[config.mk]
export PLATFORM = ihp-sg13g2
export DESIGN_NAME = pc_ifid_stage
export DESIGN_NICKNAME = d
export VERILOG_FILES = /design/src/rtl/pc_ifid_stage.sv
export SDC_FILE = /design/constraint.sdc
export NUM_CORES = 1
export LEC_CHECK = 0
export BUFFER_PORTS_ARGS = -buffer_cell sg13g2_buf_2
export CAP_MARGIN = 15
export CORE_MARGIN = 22
export CORE_UTILIZATION = 49
export DETAILED_ROUTE_END_ITERATION = 10
export GPL_TIMING_DRIVEN = 0
export MAX_ROUTING_LAYER = Metal4
export PLACE_DENSITY = 0.83
export RECOVER_POWER = 50
export SLEW_MARGIN = 15
export SYNTH_ARGS = -nofsm -noshare
export SYNTH_HDL_FRONTEND = slang
export SYNTH_SLANG_ARGS = --single-unit
[constraint.sdc]
create_clock -name i_clk -period 1.1 [get_ports i_clk]
set_input_delay 0.11 -clock i_clk [delete_from_list [all_inputs] [get_ports i_clk]]
set_output_delay 0.11 -clock i_clk [all_outputs]
set_load 0.01 [all_outputs]
[src/rtl/pc_ifid_stage.sv]
// Fetch-stage PC control and IF/ID pipeline register.
// Picks the next PC from the sequential, branch or jump path, and supports stall, flush and halt.
module pc_ifid_stage #(
  parameter int unsigned    LEN      = 32,
  parameter logic [LEN-1:0] PC_RESET = '0,
  parameter logic [5:0]     HALT_OPC = 6'b111111
) (
  input  logic           i_clk,
  input  logic           i_rst_n,
  input  logic           i_enable,
  input  logic           i_stall,
  input  logic           i_flush,
  input  logic [LEN-1:0] i_pc_plus4,
  input  logic           i_branch_taken,
  input  logic [LEN-1:0] i_branch_target,
  input  logic           i_jump,
  input  logic [LEN-1:0] i_jump_target,
  input  logic [31:0]    i_instr,
  output logic [LEN-1:0] o_pc,
  output logic           o_adder_enable,
  output logic [LEN-1:0] o_ifid_pc4,
  output logic [31:0]    o_ifid_instr,
  output logic           o_ifid_valid,
  output logic           o_halted
);

  logic [LEN-1:0] pc_q, pc_d;
  logic [LEN-1:0] ifid_pc4_q, ifid_pc4_d;
  logic [31:0]    ifid_instr_q, ifid_instr_d;
  logic           ifid_valid_q, ifid_valid_d;
  logic           halted_q, halted_d;

  logic redirect;
  logic adv;
  logic fetch_is_halt;

  assign redirect      = i_branch_taken | i_jump;
  assign adv           = i_enable & ~i_stall & ~halted_q & ~redirect;
  assign fetch_is_halt = (i_instr[31:26] == HALT_OPC);

  // Priority: redirect > flush > stall > halted > normal advance.
  always_comb begin
    pc_d         = pc_q;
    ifid_pc4_d   = ifid_pc4_q;
    ifid_instr_d = ifid_instr_q;
    ifid_valid_d = ifid_valid_q;
    halted_d     = halted_q;

    if (i_enable) begin
      if (redirect) begin
        // Branch wins because it belongs to the older instruction.
        pc_d         = i_branch_taken ? i_branch_target : i_jump_target;
        ifid_pc4_d   = '0;
        ifid_instr_d = '0;
        ifid_valid_d = 1'b0;
        halted_d     = 1'b0;
      end else if (i_flush) begin
        ifid_pc4_d   = '0;
        ifid_instr_d = '0;
        ifid_valid_d = 1'b0;
        if (!i_stall && !halted_q) begin
          pc_d = i_pc_plus4;
        end
      end else if (i_stall) begin
        pc_d = pc_q;
      end else if (halted_q) begin
        // Drain a single bubble behind the HALT word.
        ifid_pc4_d   = '0;
        ifid_instr_d = '0;
        ifid_valid_d = 1'b0;
      end else begin
        ifid_pc4_d   = i_pc_plus4;
        ifid_instr_d = i_instr;
        ifid_valid_d = 1'b1;
        if (fetch_is_halt) begin
          halted_d = 1'b1;
        end else begin
          pc_d = i_pc_plus4;
        end
      end
    end
  end

  always_ff @(posedge i_clk or negedge i_rst_n) begin
    if (!i_rst_n) begin
      pc_q         <= PC_RESET;
      ifid_pc4_q   <= '0;
      ifid_instr_q <= '0;
      ifid_valid_q <= 1'b0;
      halted_q     <= 1'b0;
    end else begin
      pc_q         <= pc_d;
      ifid_pc4_q   <= ifid_pc4_d;
      ifid_instr_q <= ifid_instr_d;
      ifid_valid_q <= ifid_valid_d;
      halted_q     <= halted_d;
    end
  end

  assign o_pc           = pc_q;
  assign o_adder_enable = adv;
  assign o_ifid_pc4     = ifid_pc4_q;
  assign o_ifid_instr   = ifid_instr_q;
  assign o_ifid_valid   = ifid_valid_q;
  assign o_halted       = halted_q;

endmodule

[ihp-sg13g2_excerpts/config.mk]
# Excerpt of ihp-sg13g2/config.mk
# A value set with ?= is a default, which the design's own settings replace.
export DONT_USE_CELLS += \
sg13g2_lgcp_1 \
sg13g2_sighold \
sg13g2_slgcp_1 \
sg13g2_dfrbp_2
export CORE_MARGIN ?= 17.5
export PLACE_DENSITY ?= 0.65
export MIN_ROUTING_LAYER    ?= Metal2
export MAX_ROUTING_LAYER    ?= Metal5
[ihp-sg13g2_excerpts/tech.lef]
# Excerpt of ihp-sg13g2/lef/sg13g2_tech.lef
LAYER Metal2
  TYPE ROUTING ;
  DIRECTION VERTICAL ;
  PITCH 0.48 ;
  WIDTH 0.20 ;
END Metal2
LAYER Metal3
  TYPE ROUTING ;
  DIRECTION HORIZONTAL ;
  PITCH 0.42 ;
  WIDTH 0.20 ;
END Metal3
LAYER Metal4
  TYPE ROUTING ;
  DIRECTION VERTICAL ;
  PITCH 0.48 ;
  WIDTH 0.20 ;
END Metal4
LAYER Metal5
  TYPE ROUTING ;
  DIRECTION HORIZONTAL ;
  PITCH 0.42 ;
  WIDTH 0.20 ;
END Metal5
# Excerpt of ihp-sg13g2/lef/sg13g2_stdcell.lef
SITE CoreSite
  CLASS CORE ;
  SIZE 0.48 BY 3.78 ;
END CoreSite
[ihp-sg13g2_excerpts/setRC.tcl]
# Excerpt of ihp-sg13g2/setRC.tcl
# Resistance in kohm and capacitance in pF, per um of wire. Final timing uses extracted values instead.
set_layer_rc -layer Metal2 -resistance 2.53519E-03 -capacitance 1.69121E-04
set_layer_rc -layer Metal3 -resistance 1.54329E-03 -capacitance 1.82832E-04
set_layer_rc -layer Metal4 -resistance 6.31424E-04 -capacitance 1.66454E-04
set_layer_rc -layer Metal5 -resistance 6.84051E-04 -capacitance 8.57431E-05
set_wire_rc -signal -resistance 2.07259E-03 -capacitance 1.73072E-04
set_wire_rc -clock -resistance 2.48603E-03 -capacitance 1.44812E-04
[ihp-sg13g2_excerpts/cells.lib]
/* Parts of the Liberty data used for synthesis and timing (excerpt, values as in the source). It
   holds, for a selection of cell families, the type with the most total area after synthesis of run
   1. Some cells of the worst setup path after layout of run 1 are included. Some of that path's
   arcs have their delay table, in full. Where several tables fit an arc's edges, the slowest sets
   its delay; tables that set no delay on this path are left out. Other cells, attributes and tables
   are omitted. */
/* ihp-sg13g2/lib/sg13g2_stdcell_typ_1p20V_25C.lib */
library (sg13g2_stdcell_typ_1p20V_25C) {
  delay_model : table_lookup;
  capacitive_load_unit (1,pf);
  leakage_power_unit : "1pW";
  time_unit : "1ns";
  voltage_unit : "1V";
  nom_temperature : 25;
  nom_voltage : 1.2;
  operating_conditions (sg13g2_stdcell_typ_1p20V_25C) {
    process : 1;
    temperature : 25;
    voltage : 1.2;
  }
  lu_table_template (TIMING_DELAY_7x7ds1) {
    variable_1 : input_net_transition;
    variable_2 : total_output_net_capacitance;
  }
  cell (sg13g2_buf_8) {
    area : 23.5872;
    pin (X) {
      direction : "output";
      function : "A";
      timing () {
        related_pin : "A";
        timing_sense : positive_unate;
        timing_type : combinational;
        cell_rise (TIMING_DELAY_7x7ds1) {
          index_1 ("0.0186, 0.0966, 0.174, 0.3294, 0.6408, 1.263, 2.5074");
          index_2 ("0.001, 0.1872, 0.312, 0.5184, 0.864, 1.44, 2.4");
          values ( \
            "0.0558704, 0.128711, 0.172578, 0.244419, 0.365035, 0.565099, 0.898737", \
            "0.0936785, 0.167695, 0.211413, 0.283443, 0.403843, 0.604508, 0.938082", \
            "0.118276, 0.194256, 0.23788, 0.309986, 0.430223, 0.630608, 0.964049", \
            "0.153844, 0.234287, 0.277558, 0.348997, 0.468887, 0.668695, 1.00243", \
            "0.202884, 0.292883, 0.335451, 0.406911, 0.526009, 0.725633, 1.05896", \
            "0.269509, 0.377137, 0.419155, 0.489546, 0.608051, 0.806617, 1.13888", \
            "0.359444, 0.487487, 0.536873, 0.606497, 0.725066, 0.923544, 1.25452" \
          );
        }
      }
    }
    pin (A) {
      direction : "input";
      capacitance : 0.00856578;
      rise_capacitance : 0.00870885;
      fall_capacitance : 0.00842272;
    }
  }
  cell (sg13g2_dfrbpq_1) {
    area : 48.9888;
    cell_leakage_power : 510.516;
    pin (Q) {
      direction : "output";
      function : "IQ";
    }
    pin (CLK) {
      direction : "input";
      capacitance : 0.00276968;
      rise_capacitance : 0.00296935;
      fall_capacitance : 0.00253673;
    }
    pin (D) {
      direction : "input";
      capacitance : 0.00141962;
      rise_capacitance : 0.00140953;
      fall_capacitance : 0.00142972;
    }
    pin (RESET_B) {
      direction : "input";
      capacitance : 0.00508666;
      rise_capacitance : 0.00509659;
      fall_capacitance : 0.00507838;
    }
    ff (IQ,IQN) {
      clear : "RESET_B'";
      clocked_on : "CLK";
      next_state : "D";
    }
  }
  cell (sg13g2_dfrbpq_2) {
    area : 50.8032;
    pin (Q) {
      direction : "output";
      function : "IQ";
      timing () {
        related_pin : "CLK";
        timing_sense : non_unate;
        timing_type : rising_edge;
        cell_fall (TIMING_DELAY_7x7ds1) {
          index_1 ("0.0186, 0.0966, 0.174, 0.3294, 0.6408, 1.263, 2.5074");
          index_2 ("0.001, 0.0468, 0.078, 0.1296, 0.216, 0.36, 0.6");
          values ( \
            "0.166796, 0.229169, 0.264228, 0.321604, 0.417295, 0.576601, 0.841756", \
            "0.204373, 0.266674, 0.301771, 0.359087, 0.454836, 0.614001, 0.879566", \
            "0.229688, 0.291984, 0.327085, 0.384473, 0.480137, 0.639458, 0.904642", \
            "0.266348, 0.328652, 0.363775, 0.42114, 0.516847, 0.676008, 0.941281", \
            "0.317347, 0.379652, 0.414753, 0.472102, 0.567793, 0.727, 0.992259", \
            "0.386113, 0.448498, 0.483598, 0.540978, 0.636648, 0.795895, 1.06114", \
            "0.47277, 0.535037, 0.570129, 0.627507, 0.723248, 0.882508, 1.14765" \
          );
        }
      }
    }
    pin (CLK) {
      direction : "input";
      capacitance : 0.00277906;
      rise_capacitance : 0.00297907;
      fall_capacitance : 0.00254571;
    }
    pin (D) {
      direction : "input";
      capacitance : 0.00142328;
      rise_capacitance : 0.00141333;
      fall_capacitance : 0.00143324;
    }
    pin (RESET_B) {
      direction : "input";
      capacitance : 0.00513072;
      rise_capacitance : 0.00514108;
      fall_capacitance : 0.00512209;
    }
    ff (IQ,IQN) {
      clear : "RESET_B'";
      clocked_on : "CLK";
      next_state : "D";
    }
  }
  cell (sg13g2_mux2_1) {
    area : 18.144;
    cell_leakage_power : 246.339;
    pin (X) {
      direction : "output";
      function : "(!S*A0)+(S*A1)";
      timing () {
        related_pin : "S";
        timing_sense : negative_unate;
        timing_type : combinational;
        when : "(A0 * !A1)";
        cell_fall (TIMING_DELAY_7x7ds1) {
          index_1 ("0.0186, 0.0966, 0.174, 0.3294, 0.6408, 1.263, 2.5074");
          index_2 ("0.001, 0.0234, 0.039, 0.0648, 0.108, 0.18, 0.3");
          values ( \
            "0.138607, 0.204684, 0.240811, 0.299048, 0.395457, 0.555442, 0.821987", \
            "0.171992, 0.237997, 0.274246, 0.332492, 0.428918, 0.58914, 0.855724", \
            "0.193266, 0.259153, 0.295551, 0.353757, 0.450214, 0.610351, 0.876965", \
            "0.223782, 0.289763, 0.326061, 0.384371, 0.480781, 0.640974, 0.90745", \
            "0.268417, 0.334422, 0.370815, 0.429111, 0.525507, 0.685743, 0.952196", \
            "0.330238, 0.396961, 0.433315, 0.491585, 0.588106, 0.748273, 1.01484", \
            "0.412935, 0.481315, 0.517845, 0.576458, 0.672935, 0.833431, 1.0999" \
          );
        }
      }
    }
    pin (A0) {
      direction : "input";
      capacitance : 0.00278055;
      rise_capacitance : 0.00282301;
      fall_capacitance : 0.00273808;
    }
    pin (A1) {
      direction : "input";
      capacitance : 0.00288461;
      rise_capacitance : 0.0029269;
      fall_capacitance : 0.00284232;
    }
    pin (S) {
      direction : "input";
      capacitance : 0.00505031;
      rise_capacitance : 0.00509659;
      fall_capacitance : 0.00500403;
    }
  }
  cell (sg13g2_nand2_1) {
    area : 7.2576;
    cell_leakage_power : 81.2456;
    pin (Y) {
      direction : "output";
      function : "!(A*B)";
    }
    pin (A) {
      direction : "input";
      capacitance : 0.00288593;
      rise_capacitance : 0.00292764;
      fall_capacitance : 0.00284422;
    }
    pin (B) {
      direction : "input";
      capacitance : 0.00297812;
      rise_capacitance : 0.00309603;
      fall_capacitance : 0.0028602;
    }
  }
  cell (sg13g2_o21ai_1) {
    area : 9.072;
    cell_leakage_power : 126.64;
    pin (Y) {
      direction : "output";
      function : "!((A1+A2)*B1)";
    }
    pin (A1) {
      direction : "input";
      capacitance : 0.00337155;
      rise_capacitance : 0.00346418;
      fall_capacitance : 0.00327892;
    }
    pin (A2) {
      direction : "input";
      capacitance : 0.0033406;
      rise_capacitance : 0.00352754;
      fall_capacitance : 0.00315366;
    }
    pin (B1) {
      direction : "input";
      capacitance : 0.00320963;
      rise_capacitance : 0.00329962;
      fall_capacitance : 0.00311964;
    }
  }
}
### Use of the excerpt's cells after synthesis of run 1

Instances and area
* dfrbpq_1: number 98, total area 4800.9 sq um
* o21ai_1: number 98, total area 889.1 sq um
* nand2_1: number 99, total area 718.5 sq um
* mux2_1: number 32, total area 580.6 sq um
* buf_8: number 2, total area 47.2 sq um
* other types (14): number 171, total area 1491.4 sq um
* all cells: number 500, total area 8527.7 sq um

### Slew, load and delay along the final worst setup path of run 1

With extracted wires. A load is pins plus wire; the timer also models wire resistance, so a delay can differ from the table's value at that load.

* path type: flip-flop to flip-flop
* launch clock arrival: 0.3394 ns

Arc by arc
* dfrbpq_2: timing arc CLK->Q, edges rise->fall, input wire delay 0.0000 ns, input slew 0.0368 ns, fanout 3, load 0.0131 pF, cell delay 0.1919 ns, arrival at the output 0.5313 ns
* nand2b_2: timing arc A_N->Y, edges fall->fall, input wire delay 0.0002 ns, input slew 0.0332 ns, fanout 3, load 0.0107 pF, cell delay 0.1135 ns, arrival at the output 0.6450 ns
* buf_1: timing arc A->X, edges fall->fall, input wire delay 0.0000 ns, input slew 0.0489 ns, fanout 1, load 0.0047 pF, cell delay 0.0746 ns, arrival at the output 0.7196 ns
* o21ai_1: timing arc A2->Y, edges fall->rise, input wire delay 0.0000 ns, input slew 0.0252 ns, fanout 1, load 0.0124 pF, cell delay 0.1417 ns, arrival at the output 0.8613 ns
* buf_8: timing arc A->X, edges rise->rise, input wire delay 0.0002 ns, input slew 0.1525 ns, fanout 4, load 0.0640 pF, cell delay 0.1366 ns, arrival at the output 0.9980 ns
* buf_16: timing arc A->X, edges rise->rise, input wire delay 0.0013 ns, input slew 0.0482 ns, fanout 2, load 0.0298 pF, cell delay 0.0759 ns, arrival at the output 1.0753 ns
* buf_8: timing arc A->X, edges rise->rise, input wire delay 0.0001 ns, input slew 0.0225 ns, fanout 2, load 0.0158 pF, cell delay 0.0635 ns, arrival at the output 1.1389 ns
* mux2_1: timing arc S->X, edges rise->fall, input wire delay 0.0002 ns, input slew 0.0214 ns, fanout 1, load 0.0118 pF, cell delay 0.1715 ns, arrival at the output 1.3106 ns

* arrival time: 1.3108 ns
* required time: 1.3202 ns
* path slack: 0.0094 ns

==> metrics.md, run 1 <==
| Metric | Value |
|---|---|
| Hold path depth | `3` |
| Maxcap violations | `0` |
| Worst path slowest cell | `sg13g2_dfrbpq_2` |
| Flip-flop and latch count after synthesis | `98` |
| Number of global-route vias before repair | `5129` |
| Yosys warning count | `1` |
| Post-detail-place hpwl | `20690 um` |
| Placeable Area | `0.01690 mm2` |
| Largest voltage drop on the vdd net | `9021 uV` |
| Cell-by-cell listing of the critical path | `nand2b_2 -> buf_1 -> o21ai_1 -> buf_8 -> buf_16 -> buf_8 -> mux2_1` |
| Area enclosed by the die boundary | `0.03095 mm2` |
| Setup violators final | `0` |
| Clock Sink Count | `98` |
| Count of H-tree levels built during CTS | `4` |
| RSZ-0062 raised after global routing | `yes` |
| Ant diodes | `0` |
| Min-delay worst type | `input port to register` |
| Critical path's largest stage delay | `0.19 ns` |
| Largest clock skew in the final design | `0.003038 ns` |
| Data required, critical path | `1.32 ns` |
| Clock Root Buffer | `sg13g2_buf_4` |
| Power after layout | `8.454 mW` |
| Number of violations reported at the end of detailed-routing iteration 0 | `275` |
| Headroom to the max-slew limit | `88.65%` |
| Critical path start-end classification | `register to register` |
| Final-layout fill cell count | `709` |
| Maximum fanout along the worst path | `4` |
| Total routing usage reported by global routing | `16.53%` |
| Mapped cell area | `0.008528 mm2` |
| Weighted congestion reported at the end of routability-driven placement | `0.7899` |
| Worst-case clock buffer depth | `2` |
| Post-Syn Area per Cell | `17.06 um2` |
| Failing checks | `fanout limit` |
| Area growth, synth to finish | `49.43%` |
| Kind of end point of the critical path | `register` |
| Vias | `5056` |
| Critical path's most frequent cell | `sg13g2_buf_8` |
| Vert. Die Dim | `175.9 um` |
| GRT Residual Overflow | `0` |
| Sequential-to-total area share from yosys stat | `56.30%` |
| Count of distinct cell types in the synthesized netlist | `19` |
| Result of the run | `finished with violations` |
| Post-synth top area cell | `sg13g2_dfrbpq_1` |
| Wire length of the first global-routing pass | `40050 um` |
| Sequential cell area in the final layout | `0.004803 mm2` |
| Insertion delay to the later sink of the worst-skew pair | `0.34 ns` |
| Largest net degree at the start of global routing | `17` |
| Static power due to leakage | `377.3 nW` |
| Antenna violations before repair | `0` |
| Worst slack, placed | `-0.3995 ns` |
| Number of placement rows | `34` |
| Clock-pin slew on the worst setup and hold paths | `0.04 ns` |
| Routed WL per cell | `31.39 um` |
| Die Span X | `175.9 um` |
| Pins over their fanout limit | `1` |
| Number of vias per cell after detailed routing | `5.719` |
| Number of port buffers | `233` |
| Final Util | `75.39%` |
| Syn nets | `635` |
| Antenna viol nets, final | `0` |
| Ratio of cells with drive above 1 in the final layout | `27.49%` |
| Final hold vios | `0` |
| Highest achievable clock rate | `916.9 MHz` |
| Multi-input combinational cell area | `0.002889 mm2` |
| Tap cell count | `0` |
| Number of cells traversed by the worst register-to-register path | `7` |
| Main synth FF type | `sg13g2_dfrbpq_1` |
| PnR worst setup slack | `0.009403 ns` |
| Pre-Repair DR Iteration Count | `4` |
| Detailed-route DRC error count | `0` |
| Post-Syn Instances | `500` |
| Share of the synthesized area in the top cell type | `56.30%` |
| Tightest Pin Transition | `0.2846 ns` |
| Worst Path Arrival | `1.31 ns` |
| Kind of launch point of the worst setup path | `register` |
| Total Routed Length | `27750 um` |
| Max-slew violation total from the final report | `0` |
| Top-level I/O count | `234` |
| CTS tree | `done` |
| Largest cells by area after synthesis | `sg13g2_dfrbpq_1 56%, sg13g2_o21ai_1 10%, sg13g2_nand2_1 8.4%` |
| Effective utilization at floorplan | `50.45%` |
| Final net count | `1007` |
| Total negative slack | `0 ns` |
| Time the final worst path needs with I/O delays and setup | `1.091 ns` |
| Total clock buffers created by CTS | `17` |
| Pwr/cell area | `663.5 mW/mm2` |
| Fraction of the cycle the final worst path needs | `99.15%` |
==> cell families after synthesis <==
| logic type | synth area share (%) |
|---|---|
| AOI/OAI and AO/OA | 14.04 |
| DFF | 56.30 |
| and+or+nand+nor | 12.98 |
| buffers and inverters | 9.872 |
| muxes | 6.809 |
==> state kept, by name (all words and copies together), names as in the netlist <==
register,flops
o_halted,1
o_ifid_instr,32
o_ifid_pc4,32
o_pc,32
o_ifid_valid,1
==> timing repair <==
action	4_1_cts	5_1_grt
hold endpoints to repair	65	1
setup buffers	2	6
pin swaps	4	2
hold buffers	65	1
setup endpoints to repair	74	60
gates resized for setup	23	11
==> through the flow <==
stage	hold WS, ns	cell area, um2	cells
4_1_cts	0.006862	12640	879
2_1_floorplan	0.1819	8528	500
5_1_grt	0.02535	12740	884
3_3_place_gp	0.2655	10640	733
6_report	0.04251	12740	884
3_5_place_dp	0.2752	10990	781
==> report_power, final <==
part	switching, mW	internal, mW	total [mW]
combinational	0.538	0.662	1.20
sequential	0.0832	5.09	5.17
clock	0.943	1.14	2.08
total	1.56	6.89	8.45
==> worst max-delay path: cells and delay by family (launching register included) <==
kind	cells	cell delay, ns
DFF	1	0.19
and+or+nand+nor	1	0.11
muxes	1	0.17
AOI/OAI and AO/OA	1	0.14
buffers and inverters	4	0.35
==> path summary, 6_finish.rpt <==
kind                                start             end  slack [ns]
max                              o_halted        o_pc[13]       0.009
min                                i_jump        o_halted        0.04
max reg2reg                      o_halted        o_pc[13]       0.009
min reg2reg                o_ifid_pc4[14]  o_ifid_pc4[14]        0.28
max in group asynchronous         i_rst_n  o_ifid_pc4[28]        0.23
min in group asynchronous         i_rst_n  o_ifid_pc4[31]        0.28
==> routing by layer <==
metal   up-vias  wire length [um]  global-route usage, %
Metal2     2387             14330                  30.21
Metal4        0              1624                  1.134
Metal1     2445                 -                      -
Metal5        -                 0                      -
Metal3      224             11800                  17.84
==> cell type report <==
| class | count | share of cell area [%] |
|---|---|---|
| buffer | 33 | 3.987 |
| clock buffer | 17 | 3.076 |
| timing repair buffer | 354 | 29.20 |
| sequential | 98 | 37.69 |
| clock inverter | 14 | 0.5980 |
| inverter | 65 | 2.777 |
| multi-input combinational | 303 | 22.67 |
==> synth_stat cells, types with 2 or more instances <==
cell / count
sg13g2_buf_1: 10
sg13g2_nand2_1: 99
sg13g2_inv_1: 65
sg13g2_dfrbpq_1: 98
sg13g2_mux2_1: 32
sg13g2_a21oi_1: 34
sg13g2_o21ai_1: 98
sg13g2_buf_4: 11
sg13g2_buf_2: 8
sg13g2_buf_16: 3
sg13g2_or2_1: 2
sg13g2_nor2b_1: 32
sg13g2_buf_8: 2
==> layout by cell type (no fill, tap or decap), types with 2 or more instances in the layout <==
cell and n:
sg13g2_or2_1 2, sg13g2_buf_1 100, sg13g2_buf_2 195, sg13g2_buf_16 7, sg13g2_nor2b_1 32, sg13g2_mux2_1 32
sg13g2_inv_1 79, sg13g2_buf_8 23, sg13g2_a21oi_1 34, sg13g2_nand2_1 99, sg13g2_o21ai_1 98, sg13g2_dfrbpq_1 97
sg13g2_buf_4 13, sg13g2_dlygate4sd3_1 66
Note: power is estimated with default switching activity, not from simulation.
==> run 2: changes to the inputs <==
--- a/config.mk
+++ b/config.mk
@@ -7,6 +7,7 @@
 export LEC_CHECK = 0
 export BUFFER_PORTS_ARGS = -buffer_cell sg13g2_buf_2
 export CAP_MARGIN = 15
+export CORE_ASPECT_RATIO = 0.8
 export CORE_MARGIN = 22
 export CORE_UTILIZATION = 49
 export DETAILED_ROUTE_END_ITERATION = 10
==> metrics.md, run 2 (same netlist as run 1, synthesis figures left out) <==
| Metric | Value |
|---|---|
| Total clock buffers created by CTS | `17 (unchanged)` |
| Vias | `4830 (-4.5%)` |
| Pins over their fanout limit | `1 (unchanged)` |
| Cell-by-cell listing of the critical path | `nand2b_2 -> o21ai_1 -> buf_8 -> buf_16 -> buf_16 -> mux2_1` |
| Placeable Area | `0.01727 mm2 (+2.2%)` |
| Vert. Die Dim | `162.0 um (-7.9%)` |
| Worst-case clock buffer depth | `2 (unchanged)` |
| Headroom to the max-slew limit | `89.99% (+1.3 points)` |
| Placed cells | `780 (-0.13%)` |
| Total Routed Length | `27210 um (-1.9%)` |
| Kind of launch point of the worst setup path | `register` |
| Result of the run | `finished with violations` |
| Area enclosed by the die boundary | `0.03102 mm2 (+0.24%)` |
| Maxcap violations | `0 (unchanged)` |
| Final net count | `993 (-1.4%)` |
| Wire length of the first global-routing pass | `39680 um (-0.93%)` |
| Worst Setup SP | `o_halted` |
| Pwr/cell area | `750.6 mW/mm2 (+13%)` |
| Largest net degree at the start of global routing | `17 (unchanged)` |
| Antenna violations before repair | `0 (unchanged)` |
| Worst slack on hold paths | `0.01568 ns (-0.02683 ns)` |
| Min-delay worst type | `input port to register` |
| Data required, critical path | `1.27 ns (-0.05 ns)` |
| Multi-input combinational cell area | `0.002874 mm2 (-0.50%)` |
| Worst path slowest cell | `sg13g2_dfrbpq_2` |
| Number of global-route vias before repair | `5079 (-0.97%)` |
| Max-slew violation total from the final report | `0 (unchanged)` |
| Clock-pin slew on the worst setup and hold paths | `0.03 ns (about the same)` |
| Time the final worst path needs with I/O delays and setup | `1.044 ns (-0.04685 ns)` |
| Tightest Pin Transition | `0.2510 ns (-0.03350 ns)` |
| Weighted congestion reported at the end of routability-driven placement | `0.7631 (-3.4%)` |
| Number of standard cells in the final layout excluding fillers | `870 (-1.6%)` |
| Critical path's most frequent cell | `sg13g2_buf_16` |
| Most frequent cells in the layout | `180 x sg13g2_buf_2, 111 x sg13g2_buf_1, 99 x sg13g2_nand2_1` |
| Highest achievable clock rate | `958.1 MHz (+4.5%)` |
| Beginning of the worst hold path | `i_instr[30]` |
| Static power due to leakage | `393.6 nW (+4.3%)` |
| Area growth, synth to finish | `50.77%` |
| Largest clock skew in the final design | `0.004506 ns (+0.001468 ns)` |
| Ratio of cells with drive above 1 in the final layout | `25.98% (-1.5 points)` |
| CTS tree | `done` |
| Ant diodes | `0 (unchanged)` |
| Number of placement rows | `31 (-8.8%)` |
| Final hold vios | `0 (unchanged)` |
| CP bufs+invs | `3 (-1)` |
| Effective utilization at floorplan | `49.39% (-1.1 points)` |
| Register-to-register setup slack | `0.06 ns (+0.05 ns)` |
| Setup violators final | `0 (unchanged)` |
| Number of vias per cell after detailed routing | `5.552 (-2.9%)` |
| Routed WL per cell | `31.28 um (-0.37%)` |
| Failing checks | `fanout limit` |
| Worst Path Arrival | `1.21 ns (-0.10 ns)` |
| Detailed-route DRC error count | `0 (unchanged)` |
| Final-layout fill cell count | `758 (+6.9%)` |
| Sequential cell area in the final layout | `0.004803 mm2 (unchanged)` |
| Critical path's largest stage delay | `0.19 ns (about the same)` |
| Top-level I/O count | `234 (unchanged)` |
| Total routing usage reported by global routing | `16.13% (-0.40 points)` |
| Pre-Repair DR Iteration Count | `4 (unchanged)` |
| Antenna viol nets, final | `0 (unchanged)` |
| Post-detail-place hpwl | `20350 um (-1.7%)` |
| Fraction of the cycle the final worst path needs | `94.89% (-4.3 points)` |
| Largest voltage drop on the vdd net | `10210 uV (+13%)` |
| Number of violations reported at the end of detailed-routing iteration 0 | `288 (+4.7%)` |
| Clock Sink Count | `98 (unchanged)` |
| GRT Residual Overflow | `0 (unchanged)` |
| Critical path start-end classification | `register to register` |
| Leading cell type in the layout, fill and taps excluded | `sg13g2_buf_2` |
| Die Span X | `191.5 um (+8.9%)` |
| Count of H-tree levels built during CTS | `4 (unchanged)` |
| Insertion delay to the later sink of the worst-skew pair | `0.29 ns (-0.05 ns)` |
| RSZ-0062 raised after global routing | `yes` |
| Maximum fanout along the worst path | `8 (+4)` |
| Crit-path leading delay family | `buffers and inverters` |
| Number of port buffers | `233 (unchanged)` |
| Source of the worst register-to-register timing path | `o_halted` |
| Clock Root Buffer | `sg13g2_buf_8` |
| Tap cell count | `0 (unchanged)` |
| Kind of end point of the critical path | `register` |
[run 2: worst register-to-register path, stage delays in order, from the launching register on]
cell and delay, ns:
sg13g2_dfrbpq_2 0.19, sg13g2_nand2b_2 0.11, sg13g2_o21ai_1 0.16, sg13g2_buf_8 0.14, sg13g2_buf_16 0.08, sg13g2_buf_16 0.07, sg13g2_mux2_1 0.16
[run 2: repair_timing]
item,CTS,global route
pin swaps,2,3
setup buffers,2,2
endpoints found under the setup margin,76,51
gates resized for setup,26,10
hold buffers,56,0
hold endpoints to repair,56,0
[run 2: where the power goes]
| part | total, mW | switching, mW | internal, mW |
|---|---|---|---|
| clock | 3.31 | 1.10 | 2.21 |
| combinational | 1.16 | 0.523 | 0.632 |
| sequential | 5.18 | 0.0828 | 5.10 |
| total | 9.65 | 1.70 | 7.95 |
[run 2: stage by stage]
stage / area (um2) / worst slack [ns] / setup TNS [ns] / utilization (%) / power, mW
after floorplan: 8528 / 0.1906 / 0 / - / 5.653
after global placement: 10640 / -0.4673 / -42.60 / 61.63 / 6.141
after detailed placement: 10980 / -0.4040 / -29.48 / 63.60 / 6.207
after CTS: 12870 / 0.001504 / 0 / 74.53 / 9.667
after global routing: 12860 / -0.01316 / -0.05028 / 74.46 / 9.915
final: 12860 / 0.05625 / 0 / 74.46 / 9.651
[run 2: worst paths after layout]
| kind | end | cells after the start |
|---|---|---|
| max | o_pc[20] | 6 |
| min | o_ifid_instr[30] | 3 |
| max reg2reg | o_pc[20] | 6 |
| min reg2reg | o_ifid_pc4[14] | 2 |
| max in group asynchronous | o_ifid_instr[16] | 5 |
| min in group asynchronous | o_ifid_pc4[9] | 2 |
[run 2: layout make-up]
class                      count  area share, %
inverter                      65          2.752
timing repair buffer         340          27.24
clock buffer                  17          5.828
sequential                    98          37.36
buffer                        33          3.881
multi-input combinational    303          22.35
clock inverter                14         0.5927
[run 2: per-layer routing]
layer	share of wire (%)	track usage [%]	vias up	wire (um)
Metal5	0	-	-	0
Metal4	3.1	0.3351	0	852
Metal3	43	18.18	139	11800
Metal2	54	29.24	2278	14560
Metal1	-	-	2413	-
